### config.mk
export PLATFORM = ihp-sg13g2
export DESIGN_NAME = uart_tx_arbiter_flat
export DESIGN_NICKNAME = d
export VERILOG_FILES = /design/src/rtl/uart_tx_arbiter_if.sv /design/src/rtl/uart_tx_arbiter.sv /design/src/flat_wrapper.sv
export SDC_FILE = /design/constraint.sdc
export NUM_CORES = 1
export LEC_CHECK = 0
export BUFFER_PORTS_ARGS = -buffer_cell sg13g2_buf_1
export CORE_MARGIN = 35
export CORE_UTILIZATION = 55
export DETAILED_ROUTE_END_ITERATION = 8
export GPL_TIMING_DRIVEN = 0
export PLACE_DENSITY = 0.83
export SYNTH_ARGS = -nofsm -noshare
export SYNTH_HDL_FRONTEND = slang
export SYNTH_SLANG_ARGS = --single-unit
### constraint.sdc
create_clock -name clk -period 1.7 [get_ports clk]
set_input_delay 0.34 -clock clk [delete_from_list [all_inputs] [get_ports clk]]
set_output_delay 0.34 -clock clk [all_outputs]
set_load 0.01 [all_outputs]
### src/rtl/uart_tx_arbiter_if.sv
`default_nettype none
// ============================================================================
//  Module   : uart_tx_arbiter_if
//  Purpose  : Bundle of requester handshake, transmitter kick and arbiter
//             status signals shared between the byte sources, the arbiter
//             and the UART transmitter.
//  Revision : 1.0  initial release
// ============================================================================
interface uart_tx_arbiter_if #(
    parameter int NREQ = 4
);
    logic [NREQ-1:0]   req;
    logic [NREQ-1:0]   lock;
    logic [8*NREQ-1:0] data;
    logic [NREQ-1:0]   ack;
    logic              tx_din_rdy;
    logic [7:0]        tx_din_byte;
    logic              tx_uart_ready;
    logic [2:0]        owner;
    logic              owner_vld;
    logic              busy;
    logic              err_timeout;

    // Requesters plus transmitter side: drives requests and transmitter status
    modport master (
        output req,
        output lock,
        output data,
        output tx_uart_ready,
        input  ack,
        input  tx_din_rdy,
        input  tx_din_byte,
        input  owner,
        input  owner_vld,
        input  busy,
        input  err_timeout
    );

    // Arbiter side
    modport slave (
        input  req,
        input  lock,
        input  data,
        input  tx_uart_ready,
        output ack,
        output tx_din_rdy,
        output tx_din_byte,
        output owner,
        output owner_vld,
        output busy,
        output err_timeout
    );
endinterface
`default_nettype wire

### src/rtl/uart_tx_arbiter.sv
`default_nettype none
// ============================================================================
//  Module   : uart_tx_arbiter
//  Purpose  : Round-robin arbiter/sequencer sharing one UART transmitter
//             between up to eight byte sources, with per-owner locking and a
//             start-of-frame timeout. Exactly one byte is in flight at a time.
//  Revision : 1.0  initial release
// ============================================================================
module uart_tx_arbiter #(
    parameter int NREQ     = 4,
    parameter int START_TO = 15
) (
    input  wire logic          clk,
    input  wire logic          rst,
    uart_tx_arbiter_if.slave   bus
);

    localparam logic [1:0] c_ST_IDLE       = 2'd0;
    localparam logic [1:0] c_ST_KICK       = 2'd1;
    localparam logic [1:0] c_ST_WAIT_START = 2'd2;
    localparam logic [1:0] c_ST_WAIT_DONE  = 2'd3;

    // Owner resets to the last index so requester 0 is searched first
    localparam logic [2:0] c_OWNER_RST = 3'(NREQ - 1);
    localparam logic [7:0] c_START_TO  = 8'(START_TO);

    logic [1:0]      r_state;
    logic [NREQ-1:0] r_ack;
    logic            r_din_rdy;
    logic [7:0]      r_din_byte;
    logic [2:0]      r_owner;
    logic            r_owner_vld;
    logic            r_err;
    logic [7:0]      r_cnt;

    logic [7:0]      w_req8;
    logic [7:0]      w_lock8;
    logic            w_win_vld;
    logic [2:0]      w_win_idx;
    logic [3:0]      w_cand;
    logic [7:0]      w_win_byte;
    logic [NREQ-1:0] w_win_onehot;
    logic [7:0]      w_cnt_inc;

    // Pad request/lock vectors to eight so a 3-bit owner can index them
    assign w_req8  = 8'(bus.req);
    assign w_lock8 = 8'(bus.lock);

    // Saturating increment: the counter must never wrap back to zero
    assign w_cnt_inc = (r_cnt == 8'hFF) ? r_cnt : (r_cnt + 8'd1);

    // Winner selection: locked owner only, otherwise nearest request after owner
    always_comb begin
        w_win_vld = 1'b0;
        w_win_idx = r_owner;
        w_cand    = '0;
        if (r_owner_vld) begin
            w_win_vld = w_req8[r_owner];
            w_win_idx = r_owner;
        end else begin
            // Walk from farthest to nearest so the closest candidate wins last
            for (int k = NREQ; k >= 1; k--) begin
                w_cand = 4'(r_owner) + 4'(k);
                if (w_cand >= 4'(NREQ)) begin
                    w_cand = w_cand - 4'(NREQ);
                end
                if (w_req8[w_cand[2:0]]) begin
                    w_win_vld = 1'b1;
                    w_win_idx = w_cand[2:0];
                end
            end
        end
    end

    // Data mux and one-hot acknowledge for the selected requester
    always_comb begin
        w_win_byte   = '0;
        w_win_onehot = '0;
        for (int i = 0; i < NREQ; i++) begin
            if (w_win_idx == 3'(i)) begin
                w_win_byte      = bus.data[8*i +: 8];
                w_win_onehot[i] = 1'b1;
            end
        end
    end

    // Grant / kick / frame-tracking state machine with registered outputs
    always_ff @(posedge clk) begin
        if (rst) begin
            r_state     <= c_ST_IDLE;
            r_ack       <= '0;
            r_din_rdy   <= 1'b0;
            r_din_byte  <= 8'h00;
            r_owner     <= c_OWNER_RST;
            r_owner_vld <= 1'b0;
            r_err       <= 1'b0;
            r_cnt       <= 8'h00;
        end else begin
            r_ack     <= '0;
            r_din_rdy <= 1'b0;
            r_err     <= 1'b0;

            // Owner dropped its lock: release on this edge, grant may override
            if (r_owner_vld && !w_lock8[r_owner]) begin
                r_owner_vld <= 1'b0;
            end

            case (r_state)
                c_ST_IDLE: begin
                    if (bus.tx_uart_ready && w_win_vld) begin
                        r_din_byte  <= w_win_byte;
                        r_din_rdy   <= 1'b1;
                        r_ack       <= w_win_onehot;
                        r_owner     <= w_win_idx;
                        r_owner_vld <= w_lock8[w_win_idx];
                        r_state     <= c_ST_KICK;
                    end
                end
                c_ST_KICK: begin
                    r_cnt   <= 8'h00;
                    r_state <= c_ST_WAIT_START;
                end
                c_ST_WAIT_START: begin
                    // A falling ready wins over a coincident timeout
                    if (!bus.tx_uart_ready) begin
                        r_state <= c_ST_WAIT_DONE;
                    end else begin
                        r_cnt <= w_cnt_inc;
                        if (w_cnt_inc == c_START_TO) begin
                            r_err       <= 1'b1;
                            r_owner_vld <= 1'b0;
                            r_state     <= c_ST_IDLE;
                        end
                    end
                end
                c_ST_WAIT_DONE: begin
                    if (bus.tx_uart_ready) begin
                        r_state <= c_ST_IDLE;
                    end
                end
                default: begin
                    r_state <= c_ST_IDLE;
                end
            endcase
        end
    end

    assign bus.ack         = r_ack;
    assign bus.tx_din_rdy  = r_din_rdy;
    assign bus.tx_din_byte = r_din_byte;
    assign bus.owner       = r_owner;
    assign bus.owner_vld   = r_owner_vld;
    assign bus.err_timeout = r_err;
    assign bus.busy        = (r_state != c_ST_IDLE);

endmodule
`default_nettype wire

### src/flat_wrapper.sv
// flat-port wrapper written by rule: the top's interface ports become plain ports
module uart_tx_arbiter_flat 
#(
    parameter int NREQ     = 4,
    parameter int START_TO = 15
)
  (clk, rst, bus_req, bus_lock, bus_data, bus_tx_uart_ready, bus_ack, bus_tx_din_rdy, bus_tx_din_byte, bus_owner, bus_owner_vld, bus_busy, bus_err_timeout);
  uart_tx_arbiter_if #(.NREQ(NREQ)) bus_i ();
  input  wire logic clk;
  input  wire logic rst;
  input wire logic [$bits(bus_i.req)-1:0] bus_req;
  input wire logic [$bits(bus_i.lock)-1:0] bus_lock;
  input wire logic [$bits(bus_i.data)-1:0] bus_data;
  input wire logic [$bits(bus_i.tx_uart_ready)-1:0] bus_tx_uart_ready;
  output wire logic [$bits(bus_i.ack)-1:0] bus_ack;
  output wire logic [$bits(bus_i.tx_din_rdy)-1:0] bus_tx_din_rdy;
  output wire logic [$bits(bus_i.tx_din_byte)-1:0] bus_tx_din_byte;
  output wire logic [$bits(bus_i.owner)-1:0] bus_owner;
  output wire logic [$bits(bus_i.owner_vld)-1:0] bus_owner_vld;
  output wire logic [$bits(bus_i.busy)-1:0] bus_busy;
  output wire logic [$bits(bus_i.err_timeout)-1:0] bus_err_timeout;
  assign bus_i.req = bus_req;
  assign bus_i.lock = bus_lock;
  assign bus_i.data = bus_data;
  assign bus_i.tx_uart_ready = bus_tx_uart_ready;
  assign bus_ack = bus_i.ack;
  assign bus_tx_din_rdy = bus_i.tx_din_rdy;
  assign bus_tx_din_byte = bus_i.tx_din_byte;
  assign bus_owner = bus_i.owner;
  assign bus_owner_vld = bus_i.owner_vld;
  assign bus_busy = bus_i.busy;
  assign bus_err_timeout = bus_i.err_timeout;
  uart_tx_arbiter #(.NREQ(NREQ), .START_TO(START_TO)) u_core (.clk(clk), .rst(rst), .bus(bus_i));
endmodule
== Word level (Yosys, flattened, before mapping) ==
Index checks and enable logic that the tools add are counted.

* Mux-type cells: 55
* Equal/unequal tests: 12
* Magnitude comparators: 10
* Bitwise operators: 4
* $add $sub $neg: 9
* Reductions and logical operators: 13

{| class="wikitable"
|+ Operator list
! operator !! number
|-
| 2-to-1 mux 8 bit || 6
|-
| 2-to-1 mux 3 bit || 13
|-
| < comparator 3 x 4 -> 1 bit (second input constant) || 6
|-
| 2-to-1 mux 1 bit || 22
|-
| binary-select mux 1 bit (select 3 bit) || 7
|-
| >= comparator 4 x 3 -> 1 bit (second input constant) || 4
|-
| case mux 8 bit (2 select lines) || 1
|-
| subtractor 3 bit (second input constant) || 4
|-
| adder 3 x 2 -> 4 bit (second input constant) || 2
|-
| adder 8 x 1 -> 8 bit (second input constant) || 1
|-
| equality test 8 x 4 -> 1 bit (second input constant) || 1
|-
| equality test 8 bit (second input constant) || 1
|-
| 2-to-1 mux 2 bit || 4
|-
| case mux 2 bit (4 select lines) || 1
|-
| equality test 3 x 2 -> 1 bit (second input constant) || 2
|-
| OR reduction 3 bit || 2
|-
| adder 3 x 1 -> 4 bit (second input constant) || 1
|-
| adder 3 x 3 -> 4 bit (second input constant) || 1
|-
| equality test 2 bit (second input constant) || 2
|-
| != test 2 bit (second input constant) || 2
|-
| inverter 1 bit || 4
|-
| AND reduction 2 bit || 2
|-
| nonzero test 2 bit || 2
|-
| equality test 3 x 1 -> 1 bit (second input constant) || 1
|-
| 10 further kinds || 11
|}

* Input bits: 43
* Bits in registers: 28
* Word-level logic and storage cells: 111

== Longest topological paths before layout ==
Gate-level depths: netlist (run 1).

* Depth after elaboration: 16
* Mapped depth: 11

== Worst setup path before layout (run 1) ==
OpenSTA, ideal clock, no wires.

* Kind: reg2reg
* Start: register u_core.r_owner[1] (netlist: u_core.bus.owner[1])
* End: register u_core.r_owner_vld (netlist: u_core.bus.owner_vld)
* Buffers on the path: 1
* Setup time: 0.119 ns
* Clock period less this slack: 1.552 ns
* Path slack: 0.148 ns
* Arrival: 1.433 ns
* Required time: 1.581 ns
* Cell stages (with the launch flop): 9
* Path through: dfrbpq_1 > buf_8 > nor2b_2 > a22oi_1 > a221oi_1 > o21ai_1 > xor2_1 > mux4_1 > a21o_1

* Longest elaborated chain between the ends: 15
* Elaborated cells between the ends (all ways): 52

{| class="wikitable"
|+ Ends and longest elaborated chain
! element !! RTL line !! RTL
|-
| from (decl) || uart_tx_arbiter.sv:31 || <nowiki>logic [2:0] r_owner;</nowiki>
|-
| from (signal assigned) || uart_tx_arbiter.sv:94 || <nowiki>r_owner <= c_OWNER_RST;</nowiki>
|-
| from (signal assigned) || uart_tx_arbiter.sv:114 || <nowiki>r_owner <= w_win_idx;</nowiki>
|-
| adder 3 x 3 -> 4 bit || uart_tx_arbiter.sv:63 || <nowiki>w_cand = 4'(r_owner) + 4'(k);</nowiki>
|-
| >= comparator 4 x 3 -> 1 bit / subtractor 3 bit (equally long branches) || uart_tx_arbiter.sv:64, uart_tx_arbiter.sv:65 ||
|-
| 2-to-1 mux 3 bit || uart_tx_arbiter.sv:64 || <nowiki>if (w_cand >= 4'(NREQ)) begin</nowiki>
|-
| 2-to-1 mux 3 bit || uart_tx_arbiter.sv:57 || <nowiki>if (r_owner_vld) begin</nowiki>
|-
| binary-select mux 1 bit (select 3 bit) || uart_tx_arbiter.sv:67 || <nowiki>if (w_req8[w_cand[2:0]]) begin</nowiki>
|-
| 2-to-1 mux 1 bit (not written as such) || uart_tx_arbiter.sv:67 ||
|-
| 2-to-1 mux 3 bit (4 in series) || uart_tx_arbiter.sv:67 ||
|-
| 2-to-1 mux 3 bit || uart_tx_arbiter.sv:57 ||
|-
| binary-select mux 1 bit (select 3 bit) || uart_tx_arbiter.sv:115 || <nowiki>r_owner_vld <= w_lock8[w_win_idx];</nowiki>
|-
| 2-to-1 mux 1 bit (not written as such) || uart_tx_arbiter.sv:115 ||
|-
| 2-to-1 mux 1 bit || uart_tx_arbiter.sv:110 || <nowiki>if (bus.tx_uart_ready && w_win_vld) begin</nowiki>
|-
| case mux 1 bit (2 select lines) * || uart_tx_arbiter.sv:108 || <nowiki>case (r_state)</nowiki>
|-
| to (signal assigned) || uart_tx_arbiter.sv:115 ||
|-
| to (decl) || uart_tx_arbiter.sv:32 || <nowiki>logic r_owner_vld;</nowiki>
|}

Every way passes the cells marked *; elsewhere a longest branch is shown, timed or not. The select of a mux whose other input is x is not followed.
A chain may end at the register's enable or synchronous reset.

== Worst setup path after layout (run 1) ==
Same ends and word-level chain as after synthesis.

==> results of run 1 <==
power by group through the flow:
stage	clock, mW	sequential (mW)	combinational, mW
6_report	0.245	1.14	1.65
5_1_grt	0.275	1.15	1.77
4_1_cts	0.255	1.14	1.47
3_5_place_dp	0	1.15	1.32
3_3_place_gp	0	1.14	1.25
2_1_floorplan	0	1.16	0.926
cells by family after synthesis:
logic type,after synthesis
DFF,28
muxes,11
and+or+nand+nor,120
AOI/OAI and AO/OA,69
buffers and inverters,34
other,1
xor gates and xnor gates,2
Yosys cell counts (2+ instances only):
library cell	number	area, um^2
nand3b_1	9	114
nor2_1	14	102
nor4_1	2	21.8
nor2b_1	5	45.4
dfrbpq_1	28	1370
or2_1	7	63.5
nand3_1	8	72.6
inv_1	18	98.0
o21ai_1	19	172
a22oi_1	10	108
nor2b_2	2	25.4
and4_1	2	29.0
nand2_1	22	160
buf_8	3	70.8
and2_1	15	136
a21o_1	14	178
buf_2	3	27.2
a221oi_1	18	261
mux2_1	7	127
nor3_1	12	109
buf_1	8	58.1
a21oi_1	8	72.6
nand2b_1	20	181
mux4_1	3	114
state kept, by name, indices dropped and copies added (netlist names):
name	flops
u_core.bus.owner	3
u_core.bus.owner_vld	1
u_core.bus.err_timeout	1
u_core.bus.tx_din_rdy	1
u_core.bus.ack	4
u_core.r_cnt	8
u_core.r_state	2
u_core.bus.tx_din_byte	8
cell usage in the layout, fill, tap and decap left out:
master	instances
and2_2	1
nor2b_2	3
xnor2_1	1
a21o_2	1
dfrbpq_1	25
a21oi_2	1
mux4_1	3
or2_1	7
a21o_1	13
o21ai_1	19
a22oi_1	10
inv_1	17
a21oi_1	7
dfrbpq_2	3
nor2_2	4
nor3_1	12
a221oi_1	18
nor2_1	11
buf_4	8
nand3b_1	9
nand2b_1	20
xor2_1	1
mux2_2	1
buf_8	10
nor2b_1	4
tiehi	28
and4_1	2
buf_16	1
buf_2	5
nand2_1	22
nor4_1	2
and2_1	14
nand3_1	8
mux2_1	7
inv_2	2
buf_1	94
and3_1	1
metal layers:
layer / wire length [um] / GRT usage (%) / vias to the layer above / part of all wire [%]
Metal5: 1 / 0 / - / 0.0096
Metal2: 5580 / 14.9 / 1051 / 53
Metal1: - / - / 1199 / -
Metal3: 4030 / 7.25 / 139 / 39
Metal4: 824 / 0 / 2 / 7.9
what timing repair did:
action	4_1_cts	5_1_grt
hold buffers	0	0
resized for setup	18	19
pin swaps	9	17
endpoints found under the setup margin	16	14
setup buffers	17	11
worst max-delay path, stage by stage, from the launching register on:
cell	delay (ns)
dfrbpq_2	0.21
buf_8	0.08
buf_16	0.07
nor2b_2	0.11
a22oi_1	0.11
a221oi_1	0.29
o21ai_1	0.20
xor2_1	0.18
mux4_1	0.27
a21o_1	0.12
per-stage QoR:
| stage | hold slack, ns | worst slack, ns |
|---|---|---|
| after global routing | 0.308 | -0.125 |
| after detailed placement | 0.293 | -0.329 |
| final | 0.307 | -0.0498 |
| after floorplan | 0.296 | 0.148 |
| after global placement | 0.293 | -0.207 |
| after CTS | 0.303 | 0.000117 |
final timing paths:
path | cells after the start | startpoint | to | slack [ns]
max reg2reg | 9 | u_core.bus.owner[1] | u_core.bus.owner_vld | -0.05
min | 2 | u_core.bus.tx_din_byte[0] | u_core.bus.tx_din_byte[0] | 0.31
max | 9 | u_core.bus.owner[1] | u_core.bus.owner_vld | -0.05
min reg2reg | 2 | u_core.bus.tx_din_byte[0] | u_core.bus.tx_din_byte[0] | 0.31
area by class of cell:
type / instances / area [um^2]
sequential: 28 / 1380
buffer: 15 / 216
clock buffer: 5 / 72.6
tie: 28 / 203
multi-input combinational: 202 / 2190
inverter: 19 / 107
fill: 309 / 1590
timing repair buffer: 98 / 836
==> impl_metrics.prom, run 1 <==
# TYPE chip_impl_metric gauge
chip_impl_metric{name="power_switching",unit="mW"} 1.04
chip_impl_metric{name="worstMarginPinSlew",unit="ns"} 0.343
chip_impl_info{name="tritoncts",value="done"} 1
chip_impl_metric{name="synthesis.instances",unit=""} 265
chip_impl_info{name="outcome",value="finished with violations"} 1
chip_impl_info{name="cp-end-kind",value="flop"} 1
chip_impl_metric{name="drc_errors",unit=""} 0
chip_impl_metric{name="via_per_inst",unit=""} 6.05
chip_impl_metric{name="total_die_area",unit="um^2"} 23500
chip_impl_metric{name="syn_avg_cell_area",unit="um^2"} 14.4
chip_impl_metric{name="synthesis.yosys.warnings",unit=""} 1
chip_impl_metric{name="ff_latch_count_synth",unit=""} 28
chip_impl_metric{name="grt-ovfl-total",unit=""} 0
chip_impl_metric{name="num_antenna_cells",unit=""} 0
chip_impl_info{name="largest_family_of_logic_cells_by_synthesized_area",value="simple AND/OR/NAND/NOR gates"} 1
chip_impl_metric{name="die_height",unit="um"} 153
chip_impl_metric{name="postRouteAntennaNets",unit=""} 0
chip_impl_metric{name="routed-via-count",unit=""} 2391
chip_impl_metric{name="finalSetupTns",unit="ns"} -0.0957
chip_impl_metric{name="antenna_found_initial",unit=""} 0
chip_impl_metric{name="synth.cell_area",unit="um^2"} 3820
chip_impl_metric{name="internal_power",unit="mW"} 2.00
chip_impl_metric{name="required",unit="ns"} 1.79
chip_impl_metric{name="design.portCount",unit=""} 62
chip_impl_info{name="dominantRegCellSynth",value="dfrbpq_1"} 1
chip_impl_metric{name="floorplan.core_area",unit="um^2"} 6590
chip_impl_metric{name="worst_clock_skew",unit="ns"} 0.00943
chip_impl_metric{name="drv.max_cap_violation_count",unit=""} 0
chip_impl_info{name="clockRootBuffer",value="buf_4"} 1
chip_impl_metric{name="period_minus_slack",unit="ns"} 1.75
chip_impl_metric{name="design_area",unit="um^2"} 5000
chip_impl_metric{name="worst_slack",unit="ns"} -0.0498
chip_impl_metric{name="power.sequential.fraction",unit="%"} 37.6
chip_impl_metric{name="largest_net_degree_at_the_start_of_global_routing",unit=""} 9
chip_impl_metric{name="finalWirelength",unit="um"} 10400
chip_impl_metric{name="place_hpwl",unit="um"} 7990
chip_impl_metric{name="worstSkewPairLatency",unit="ns"} 0.20
chip_impl_metric{name="synthesized_area_fraction_occupied_by_and_or_nand_nor_cells",unit="%"} 28.4
chip_impl_metric{name="synth-compound-area-share",unit="%"} 20.7
chip_impl_metric{name="tapcell.inserted",unit=""} 0
chip_impl_metric{name="worst_ir_drop_vdd",unit="mV"} 9.25
chip_impl_metric{name="wire_length_of_the_first_global_routing_pass",unit="um"} 14400
chip_impl_metric{name="buffer_ports.inserted",unit=""} 60
chip_impl_metric{name="die_width",unit="um"} 153
chip_impl_metric{name="fp-row-count",unit=""} 21
chip_impl_metric{name="synth.mux.area_fraction",unit="%"} 6.84
chip_impl_metric{name="final_critical_path_share_of_the_clock_period",unit="%"} 103
chip_impl_metric{name="layout.cells.non_filler",unit=""} 395
chip_impl_metric{name="routedWlPerCell",unit="um"} 26.4
chip_impl_metric{name="finalWeightedCongestion",unit=""} 0.527
chip_impl_metric{name="powerDensity",unit="nW/um^2"} 608
chip_impl_metric{name="drive_above_1_share",unit="%"} 10.1
chip_impl_metric{name="area_growth",unit="%"} 30.9
chip_impl_metric{name="fanout_violations",unit=""} 0
chip_impl_metric{name="finalCoreUtilization",unit="%"} 75.9
chip_impl_metric{name="track_usage",unit="%"} 5.33
chip_impl_info{name="setup_repair_after_global_routing_missed_its_margin",value="true"} 1
chip_impl_metric{name="cts-root-to-sink-buffers",unit=""} 2
chip_impl_metric{name="max_clock_freq",unit="MHz"} 571
chip_impl_metric{name="timing_hold_violations_final",unit=""} 0
chip_impl_metric{name="setup_violations",unit=""} 5
chip_impl_metric{name="yosys.area_share.xor_xnor",unit="%"} 0.760
chip_impl_metric{name="share_comb_of_total_power",unit="%"} 54.4
chip_impl_metric{name="placed_insts",unit=""} 363
chip_impl_metric{name="placed_cell_area",unit="um^2"} 4530
chip_impl_info{name="crit_path_start_kind",value="flop"} 1
chip_impl_metric{name="cp_max_fo",unit=""} 8
chip_impl_info{name="class_of_the_most_critical_setup_path",value="reg2reg"} 1
chip_impl_metric{name="synth-seq-area-share",unit="%"} 35.9
chip_impl_metric{name="worst-endpoint-arrival",unit="ns"} 1.84
chip_impl_metric{name="maxSlewHeadroom",unit="%"} 86.3
chip_impl_info{name="violated_checks",value="setup timing"} 1
chip_impl_metric{name="power.share.switching",unit="%"} 34.1
chip_impl_metric{name="timing.final.max_slew_violations",unit=""} 0
chip_impl_info{name="hp-class",value="reg2reg"} 1
chip_impl_metric{name="grt_pass1_vias",unit=""} 2146
chip_impl_metric{name="start_util",unit="%"} 58.0
chip_impl_metric{name="p_leak",unit="nW"} 129
chip_impl_metric{name="clkTransAtPathRegs",unit="ns"} 0.06
chip_impl_metric{name="pnr_total_power",unit="mW"} 3.04
chip_impl_metric{name="clkPwrFrac",unit="%"} 8.1
chip_impl_metric{name="cts-htree-levels",unit=""} 2
chip_impl_metric{name="drt_first_pass_iters",unit=""} 4
chip_impl_metric{name="detail_route.iter0.violations",unit=""} 219
chip_impl_metric{name="synth_cell_type_count",unit=""} 32
chip_impl_metric{name="cts.sink_count",unit=""} 28
chip_impl_metric{name="nNetsFinal",unit=""} 440
chip_impl_metric{name="tritoncts.num_buffers",unit=""} 5
Note: power is estimated with default switching activity, not from simulation.
==> inputs of run 2 (changes only) <==
--- a/config.mk
+++ b/config.mk
@@ -7,10 +7,10 @@
 export LEC_CHECK = 0
 export BUFFER_PORTS_ARGS = -buffer_cell sg13g2_buf_1
 export CORE_MARGIN = 35
-export CORE_UTILIZATION = 55
+export CORE_UTILIZATION = 45
 export DETAILED_ROUTE_END_ITERATION = 8
 export GPL_TIMING_DRIVEN = 0
-export PLACE_DENSITY = 0.83
+export PLACE_DENSITY = 0.69
 export SYNTH_ARGS = -nofsm -noshare
 export SYNTH_HDL_FRONTEND = slang
 export SYNTH_SLANG_ARGS = --single-unit
==> run 2 against run 1 <==
  * The flow now finishes without violations
  * Worst setup slack improved by 0.086 ns
  * Critical path depth increased by 2
  * Sequential power is essentially flat
  * Via count is 4.2% lower
  * Total power is 0.41% lower
  * Critical endpoint is now u_core.bus.tx_din_byte[7]
  * Sequential share of layout area grew 0.27 points
  * Routed wire length fell by 2.4%
  * Largest cell class unchanged
  * Hold slack lost 0.0025 ns
  * Design area shrank 0.98%
  * Clock-buffer cell count did not move
==> impl_metrics.prom, run 2 (synthesis results as in run 1) <==
# TYPE chip_impl_metric gauge
chip_impl_info{name="clockRootBuffer",value="buf_4"} 1
chip_impl_metric{name="routedWlPerCell",unit="um"} 26.0
chip_impl_info{name="tritoncts",value="done"} 1
chip_impl_info{name="outcome",value="finished, final reports clean"} 1
chip_impl_info{name="hp-class",value="reg2reg"} 1
chip_impl_metric{name="required",unit="ns"} 1.78
chip_impl_metric{name="wire_length_of_the_first_global_routing_pass",unit="um"} 14600
chip_impl_metric{name="cts.sink_count",unit=""} 28
chip_impl_info{name="setup_repair_after_global_routing_missed_its_margin",value="true"} 1
chip_impl_metric{name="p_leak",unit="nW"} 206
chip_impl_metric{name="grt-ovfl-total",unit=""} 0
chip_impl_info{name="crit_path_start_kind",value="flop"} 1
chip_impl_metric{name="drt_first_pass_iters",unit=""} 4
chip_impl_metric{name="via_per_inst",unit=""} 5.84
chip_impl_metric{name="worst_ir_drop_vdd",unit="mV"} 4.95
chip_impl_metric{name="worstSkewPairLatency",unit="ns"} 0.20
chip_impl_metric{name="detail_route.iter0.violations",unit=""} 161
chip_impl_metric{name="fp-row-count",unit=""} 23
chip_impl_metric{name="floorplan.core_area",unit="um^2"} 7970
chip_impl_metric{name="finalWirelength",unit="um"} 10200
chip_impl_metric{name="final_critical_path_share_of_the_clock_period",unit="%"} 97.8
chip_impl_metric{name="area_growth",unit="%"} 29.6
chip_impl_metric{name="postRouteAntennaNets",unit=""} 0
chip_impl_metric{name="timing_hold_violations_final",unit=""} 0
chip_impl_metric{name="timing.final.max_slew_violations",unit=""} 0
chip_impl_metric{name="worst_slack",unit="ns"} 0.0366
chip_impl_metric{name="track_usage",unit="%"} 4.91
chip_impl_metric{name="die_height",unit="um"} 162
chip_impl_metric{name="start_util",unit="%"} 47.9
chip_impl_metric{name="place_hpwl",unit="um"} 7990
chip_impl_metric{name="largest_net_degree_at_the_start_of_global_routing",unit=""} 9
chip_impl_metric{name="num_antenna_cells",unit=""} 0
chip_impl_metric{name="rrSetupSlack",unit="ns"} 0.04
chip_impl_metric{name="worst-endpoint-arrival",unit="ns"} 1.75
chip_impl_info{name="mostFrequentLayoutCell",value="buf_1"} 1
chip_impl_metric{name="final.hold.worst_slack",unit="ns"} 0.304
chip_impl_metric{name="finalWeightedCongestion",unit=""} 0.522
chip_impl_metric{name="tritoncts.num_buffers",unit=""} 5
chip_impl_metric{name="drv.max_cap_violation_count",unit=""} 0
chip_impl_metric{name="buffer_ports.inserted",unit=""} 60
chip_impl_metric{name="period_minus_slack",unit="ns"} 1.66
chip_impl_metric{name="nNetsFinal",unit=""} 437
chip_impl_metric{name="max_clock_freq",unit="MHz"} 601
chip_impl_metric{name="fillCellCount",unit=""} 475
chip_impl_info{name="class_of_the_most_critical_setup_path",value="reg2reg"} 1
chip_impl_metric{name="routed-via-count",unit=""} 2290
chip_impl_metric{name="tapcell.inserted",unit=""} 0
chip_impl_info{name="timing.hold.worst.start",value="u_core.bus.tx_din_byte[3]"} 1
chip_impl_metric{name="cts-htree-levels",unit=""} 2
chip_impl_metric{name="die_width",unit="um"} 162
chip_impl_metric{name="worstMarginPinSlew",unit="ns"} 0.313
chip_impl_metric{name="drc_errors",unit=""} 0
chip_impl_info{name="critical_path.startpoint",value="u_core.bus.owner[1]"} 1
chip_impl_metric{name="grt_pass1_vias",unit=""} 2172
chip_impl_metric{name="cp_max_fo",unit=""} 5
chip_impl_metric{name="maxSlewHeadroom",unit="%"} 87.5
chip_impl_metric{name="clkTransAtPathRegs",unit="ns"} 0.05
chip_impl_metric{name="design.portCount",unit=""} 62
chip_impl_metric{name="drive_above_1_share",unit="%"} 9.44
chip_impl_metric{name="setup_violations",unit=""} 0
chip_impl_info{name="cp-end-kind",value="flop"} 1
chip_impl_info{name="most-common-layout-cells",value="buf_1, tiehi, dfrbpq_1"} 1
chip_impl_metric{name="powerDensity",unit="nW/um^2"} 612
chip_impl_metric{name="fanout_violations",unit=""} 0
chip_impl_metric{name="post-place-ws",unit="ns"} -0.317
chip_impl_metric{name="total_die_area",unit="um^2"} 26300
chip_impl_info{name="reg2reg_from",value="u_core.bus.owner[1]"} 1
chip_impl_metric{name="cts-root-to-sink-buffers",unit=""} 2
chip_impl_metric{name="worst_clock_skew",unit="ns"} 0.00811
chip_impl_metric{name="antenna_found_initial",unit=""} 0
chip_impl_metric{name="pnr_total_power",unit="mW"} 3.03
chip_impl_metric{name="cts.hold.buffers_added",unit=""} 0
-- run 2: cell types whose count changed in the layout (fill, tap and decap cells not counted), sizes merged --
cell	before	now
buf	118	115
-- run 2: timing repair --
item,4_1_cts,5_1_grt
pin swaps,7,14
setup buffers,11,13
gates resized for setup,15,14
setup endpoints to repair,16,14
cloned,0,0
-- run 2: metal layers --
layer	GRT usage (%)	part of all wire, %	wire (um)	vias to the layer above
Metal1	-	-	-	1196
Metal2	13.3	57	5790	991
Metal3	7.01	38	3840	101
Metal5	0	0.020	2	-
Metal4	0	5.4	552	2
-- run 2: worst paths after layout --
| check | endpoint | cells after the start |
|---|---|---|
| max reg2reg | u_core.bus.tx_din_byte[7] | 11 |
| min reg2reg | u_core.bus.tx_din_byte[3] | 2 |
| max | u_core.bus.tx_din_byte[7] | 11 |
| min | u_core.bus.tx_din_byte[3] | 2 |
-- run 2: worst max-delay path, stage by stage, from the launching register on --
cell and delay (ns):
dfrbpq_2 0.20, buf_8 0.08, buf_16 0.06, nor2b_2 0.12, a22oi_1 0.11, a221oi_1 0.21, buf_2 0.14, o21ai_1 0.10
buf_2 0.13, a21o_1 0.11, a221oi_1 0.16, nand3b_1 0.12
-- run 2: area by class of cell --
cell class                 instances  area (um^2)  share of cell area [%]
multi-input combinational        202         2170                    43.9
timing repair buffer              95          827                    16.7
buffer                            15          192                    3.88
sequential                        28         1380                    27.8
tie                               28          203                    4.10
inverter                          19          107                    2.16
clock buffer                       5         72.6                    1.47
-- run 2: through the flow --
stage / setup TNS (ns) / cell area [um^2] / utilization [%] / instances
global placement: -1.92 / 4450 / 55.9 / 352
floorplan: 0 / 4020 / - / 292
global route: -0.122 / 4950 / 62.1 / 392
CTS: 0 / 4740 / 59.5 / 379
detailed placement: -3.49 / 4530 / 56.9 / 363
finish: 0 / 4950 / 62.1 / 392
-- run 2: where the power goes --
group | internal, mW | switching (mW)
clock network | 0.109 | 0.136
registers | 1.08 | 0.0581
logic | 0.833 | 0.817
==> inputs of run 3 (changes only) <==
--- a/config.mk
+++ b/config.mk
@@ -6,6 +6,7 @@
 export NUM_CORES = 1
 export LEC_CHECK = 0
 export BUFFER_PORTS_ARGS = -buffer_cell sg13g2_buf_1
+export CORE_ASPECT_RATIO = 0.6
 export CORE_MARGIN = 35
 export CORE_UTILIZATION = 45
 export DETAILED_ROUTE_END_ITERATION = 8
@@ -14,3 +15,4 @@
 export SYNTH_ARGS = -nofsm -noshare
 export SYNTH_HDL_FRONTEND = slang
 export SYNTH_SLANG_ARGS = --single-unit
+export TNS_END_PERCENT = 30
==> constraint.sdc (replaced) <==
create_clock -name clk -period 1.8 [get_ports clk]
set_input_delay 0.36 -clock clk [delete_from_list [all_inputs] [get_ports clk]]
set_output_delay 0.36 -clock clk [all_outputs]
set_load 0.01 [all_outputs]
==> run 3 against run 2 <==
  * Global-route usage is 0.096 points lower
  * First-iteration DRC count is 18% lower
  * Total power fell by 10%
  * Non-clock buffer count down 10
  * Sequential power shrank 5%
  * Largest power group unchanged
  * Cell count shrank 2.6%
  * Critical path type unchanged
  * Flip-flop and latch count stayed put
==> impl_metrics.prom, run 3 (synthesis results as in run 1) <==
# TYPE chip_impl_metric gauge
chip_impl_metric{name="largest_net_degree_at_the_start_of_global_routing",unit=""} 9
chip_impl_metric{name="cp_max_fo",unit=""} 8
chip_impl_info{name="outcome",value="finished, final reports clean"} 1
chip_impl_metric{name="max_clock_freq",unit="MHz"} 581
chip_impl_info{name="cp_top_family",value="buffers and inverters"} 1
chip_impl_metric{name="drc_errors",unit=""} 0
chip_impl_metric{name="p_leak",unit="nW"} 225
chip_impl_metric{name="rrSetupSlack",unit="ns"} 0.08
chip_impl_metric{name="worst_clock_skew",unit="ns"} 0.00343
chip_impl_metric{name="timing.reg2reg.worst_path_depth",unit=""} 12
chip_impl_metric{name="wire_length_on_metal3",unit="um"} 5050
chip_impl_metric{name="final.hold.worst_slack",unit="ns"} 0.308
chip_impl_metric{name="place_hpwl",unit="um"} 8060
chip_impl_metric{name="cts-htree-levels",unit=""} 2
chip_impl_metric{name="via_per_inst",unit=""} 5.76
chip_impl_info{name="worstReg2RegEnd",value="u_core.bus.owner_vld"} 1
chip_impl_metric{name="fillCellCount",unit=""} 461
chip_impl_info{name="reg2reg_from",value="u_core.bus.owner[1]"} 1
chip_impl_metric{name="tapcell.inserted",unit=""} 0
chip_impl_metric{name="setup_violations",unit=""} 0
chip_impl_info{name="crit_path_cell_trace",value="buf_8 -> buf_8 -> nor2b_2 -> buf_1 -> buf_2 -> and2_1 -> a221oi_1 -> buf_2 -> o21ai_1 -> xor2_1 -> mux4_1 -> a21o_1"} 1
chip_impl_metric{name="finalWirelength",unit="um"} 9870
chip_impl_metric{name="clkPwrFrac",unit="%"} 8.8
chip_impl_metric{name="required",unit="ns"} 1.89
chip_impl_info{name="mostFrequentLayoutCell",value="buf_1"} 1
chip_impl_metric{name="share_comb_of_total_power",unit="%"} 51.7
chip_impl_metric{name="routedWlPerCell",unit="um"} 25.8
chip_impl_metric{name="design.portCount",unit=""} 62
chip_impl_metric{name="clkTransAtPathRegs",unit="ns"} 0.05
chip_impl_metric{name="worstMarginPinSlew",unit="ns"} 0.373
chip_impl_metric{name="post-place-ws",unit="ns"} -0.279
chip_impl_metric{name="total_die_area",unit="um^2"} 26700
chip_impl_metric{name="drive_above_1_share",unit="%"} 8.64
chip_impl_info{name="tritoncts",value="done"} 1
chip_impl_metric{name="wire_length_of_the_first_global_routing_pass",unit="um"} 14900
chip_impl_info{name="crit_path_end",value="u_core.bus.owner_vld"} 1
chip_impl_metric{name="floorplan.core_area",unit="um^2"} 8070
chip_impl_metric{name="grt_pass1_vias",unit=""} 2312
chip_impl_metric{name="sum_of_metal4_wire_segment_lengths_after_detailed_routing",unit="um"} 172
chip_impl_metric{name="track_usage",unit="%"} 4.81
chip_impl_metric{name="cts.sink_count",unit=""} 28
chip_impl_info{name="most-common-layout-cells",value="buf_1, tiehi, dfrbpq_1"} 1
chip_impl_info{name="dr.max_layer_used",value="Metal4"} 1
chip_impl_metric{name="finalCoreUtilization",unit="%"} 59.4
chip_impl_metric{name="timing.final.max_slew_violations",unit=""} 0
chip_impl_metric{name="drv.max_cap_violation_count",unit=""} 0
chip_impl_metric{name="final_critical_path_share_of_the_clock_period",unit="%"} 95.6
chip_impl_metric{name="finalWeightedCongestion",unit=""} 0.554
chip_impl_metric{name="buffer_ports.inserted",unit=""} 60
chip_impl_metric{name="fp-row-count",unit=""} 18
chip_impl_metric{name="grt-ovfl-total",unit=""} 0
chip_impl_metric{name="start_util",unit="%"} 47.4
chip_impl_info{name="class_of_the_most_critical_setup_path",value="reg2reg"} 1
chip_impl_metric{name="postRouteAntennaNets",unit=""} 0
chip_impl_info{name="hp-class",value="reg2reg"} 1
chip_impl_info{name="crit_path_start_kind",value="flop"} 1
chip_impl_metric{name="powerDensity",unit="nW/um^2"} 568
chip_impl_metric{name="power.sequential.fraction",unit="%"} 39.5
chip_impl_info{name="timing.hold.worst.start",value="u_core.bus.tx_din_byte[3]"} 1
chip_impl_metric{name="worst_ir_drop_vdd",unit="mV"} 9.69
chip_impl_metric{name="nNetsFinal",unit=""} 427
chip_impl_metric{name="depth_of_the_critical_timing_path_with_buffers_and_inverters_included",unit=""} 12
chip_impl_metric{name="power.share.switching",unit="%"} 34.4
chip_impl_metric{name="crit_buf_inv",unit=""} 5
chip_impl_info{name="crit_slowest_cell",value="mux4_1"} 1
chip_impl_metric{name="internal_power",unit="mW"} 1.78
chip_impl_metric{name="detail_route.iter0.violations",unit=""} 132
chip_impl_metric{name="num_antenna_cells",unit=""} 0
chip_impl_info{name="critical_path.startpoint",value="u_core.bus.owner[1]"} 1
chip_impl_metric{name="die_height",unit="um"} 141
chip_impl_metric{name="power_switching",unit="mW"} 0.936
chip_impl_info{name="clockRootBuffer",value="buf_4"} 1
chip_impl_metric{name="worst-endpoint-arrival",unit="ns"} 1.81
chip_impl_metric{name="worst_slack",unit="ns"} 0.0789
chip_impl_metric{name="die_width",unit="um"} 189
chip_impl_metric{name="fanout_violations",unit=""} 0
chip_impl_metric{name="tritoncts.num_buffers",unit=""} 5
chip_impl_metric{name="area_growth",unit="%"} 25.3
chip_impl_metric{name="cts-root-to-sink-buffers",unit=""} 2
chip_impl_metric{name="maxSlewHeadroom",unit="%"} 85.1
chip_impl_metric{name="timing_hold_violations_final",unit=""} 0
chip_impl_metric{name="drt_first_pass_iters",unit=""} 4
chip_impl_info{name="cp-end-kind",value="flop"} 1
chip_impl_metric{name="period_minus_slack",unit="ns"} 1.72
chip_impl_metric{name="antenna_found_initial",unit=""} 0
chip_impl_metric{name="routedLengthmetal2",unit="um"} 4650
chip_impl_metric{name="routed-via-count",unit=""} 2200
chip_impl_metric{name="pnr_total_power",unit="mW"} 2.72
chip_impl_metric{name="timing.critical_path.slowest_cell_delay",unit="ns"} 0.25
chip_impl_metric{name="worstSkewPairLatency",unit="ns"} 0.20
chip_impl_metric{name="cts.hold.buffers_added",unit=""} 0
run 3: worst register-to-register path: cells and delay by family, from the launching register on:
kind	cells	stage delay, ns
flip-flops	1	0.22
XOR/XNOR	1	0.19
AND/OR/NAND/NOR	2	0.21
buffers and inverters	5	0.45
multiplexers	1	0.25
AO/OA/AOI/OAI	3	0.31
run 3: through the flow:
stage | instances | cell area [um^2] | setup TNS, ns
after floorplan | 292 | 4020 | 0
after global placement | 352 | 4450 | -1.45
after detailed placement | 363 | 4530 | -2.32
after CTS | 377 | 4700 | 0
after global routing | 382 | 4790 | -0.00626
final | 382 | 4790 | 0
run 3: worst min-delay path by stage:
stage | endpoint | slack, ns | cells after the start
after floorplan | u_core.r_cnt[7] | 0.30 | 2
after global placement | u_core.bus.tx_din_byte[0] | 0.29 | 2
after detailed placement | u_core.bus.tx_din_byte[0] | 0.30 | 2
after CTS | u_core.bus.tx_din_byte[0] | 0.31 | 2
after global routing | u_core.bus.tx_din_byte[0] | 0.33 | 3
final | u_core.bus.tx_din_byte[3] | 0.31 | 2
run 3: power groups by stage:
stage | clock (mW) | sequential, mW | combinational [mW]
6_report | 0.240 | 1.08 | 1.40
2_1_floorplan | 0 | 1.10 | 0.875
3_3_place_gp | 0 | 1.08 | 1.22
3_5_place_dp | 0 | 1.08 | 1.25
4_1_cts | 0.248 | 1.07 | 1.33
5_1_grt | 0.268 | 1.08 | 1.54
run 3: timing repair:
action	4_1_cts	5_1_grt
pin swaps	6	10
endpoints found under the setup margin	14	12
setup buffers	9	5
resized for setup	9	12
run 3: area by class of cell:
cell class                      instances  area (um^2)  area share (%)
Buffer                                 15          192            4.02
Timing Repair Buffer                   85          668            13.9
Multi-Input combinational cell        202         2170            45.3
Tie cell                               28          203            4.24
Clock buffer                            5         72.6            1.52
Inverter                               19          107            2.24
Sequential cell                        28         1380            28.7
run 3: layer usage:
| metal | global-route usage [%] | vias to the layer above |
|---|---|---|
| Metal5 | 0 | - |
| Metal4 | 0 | 0 |
| Metal3 | 9.03 | 37 |
| Metal2 | 10.3 | 986 |
| Metal1 | - | 1177 |
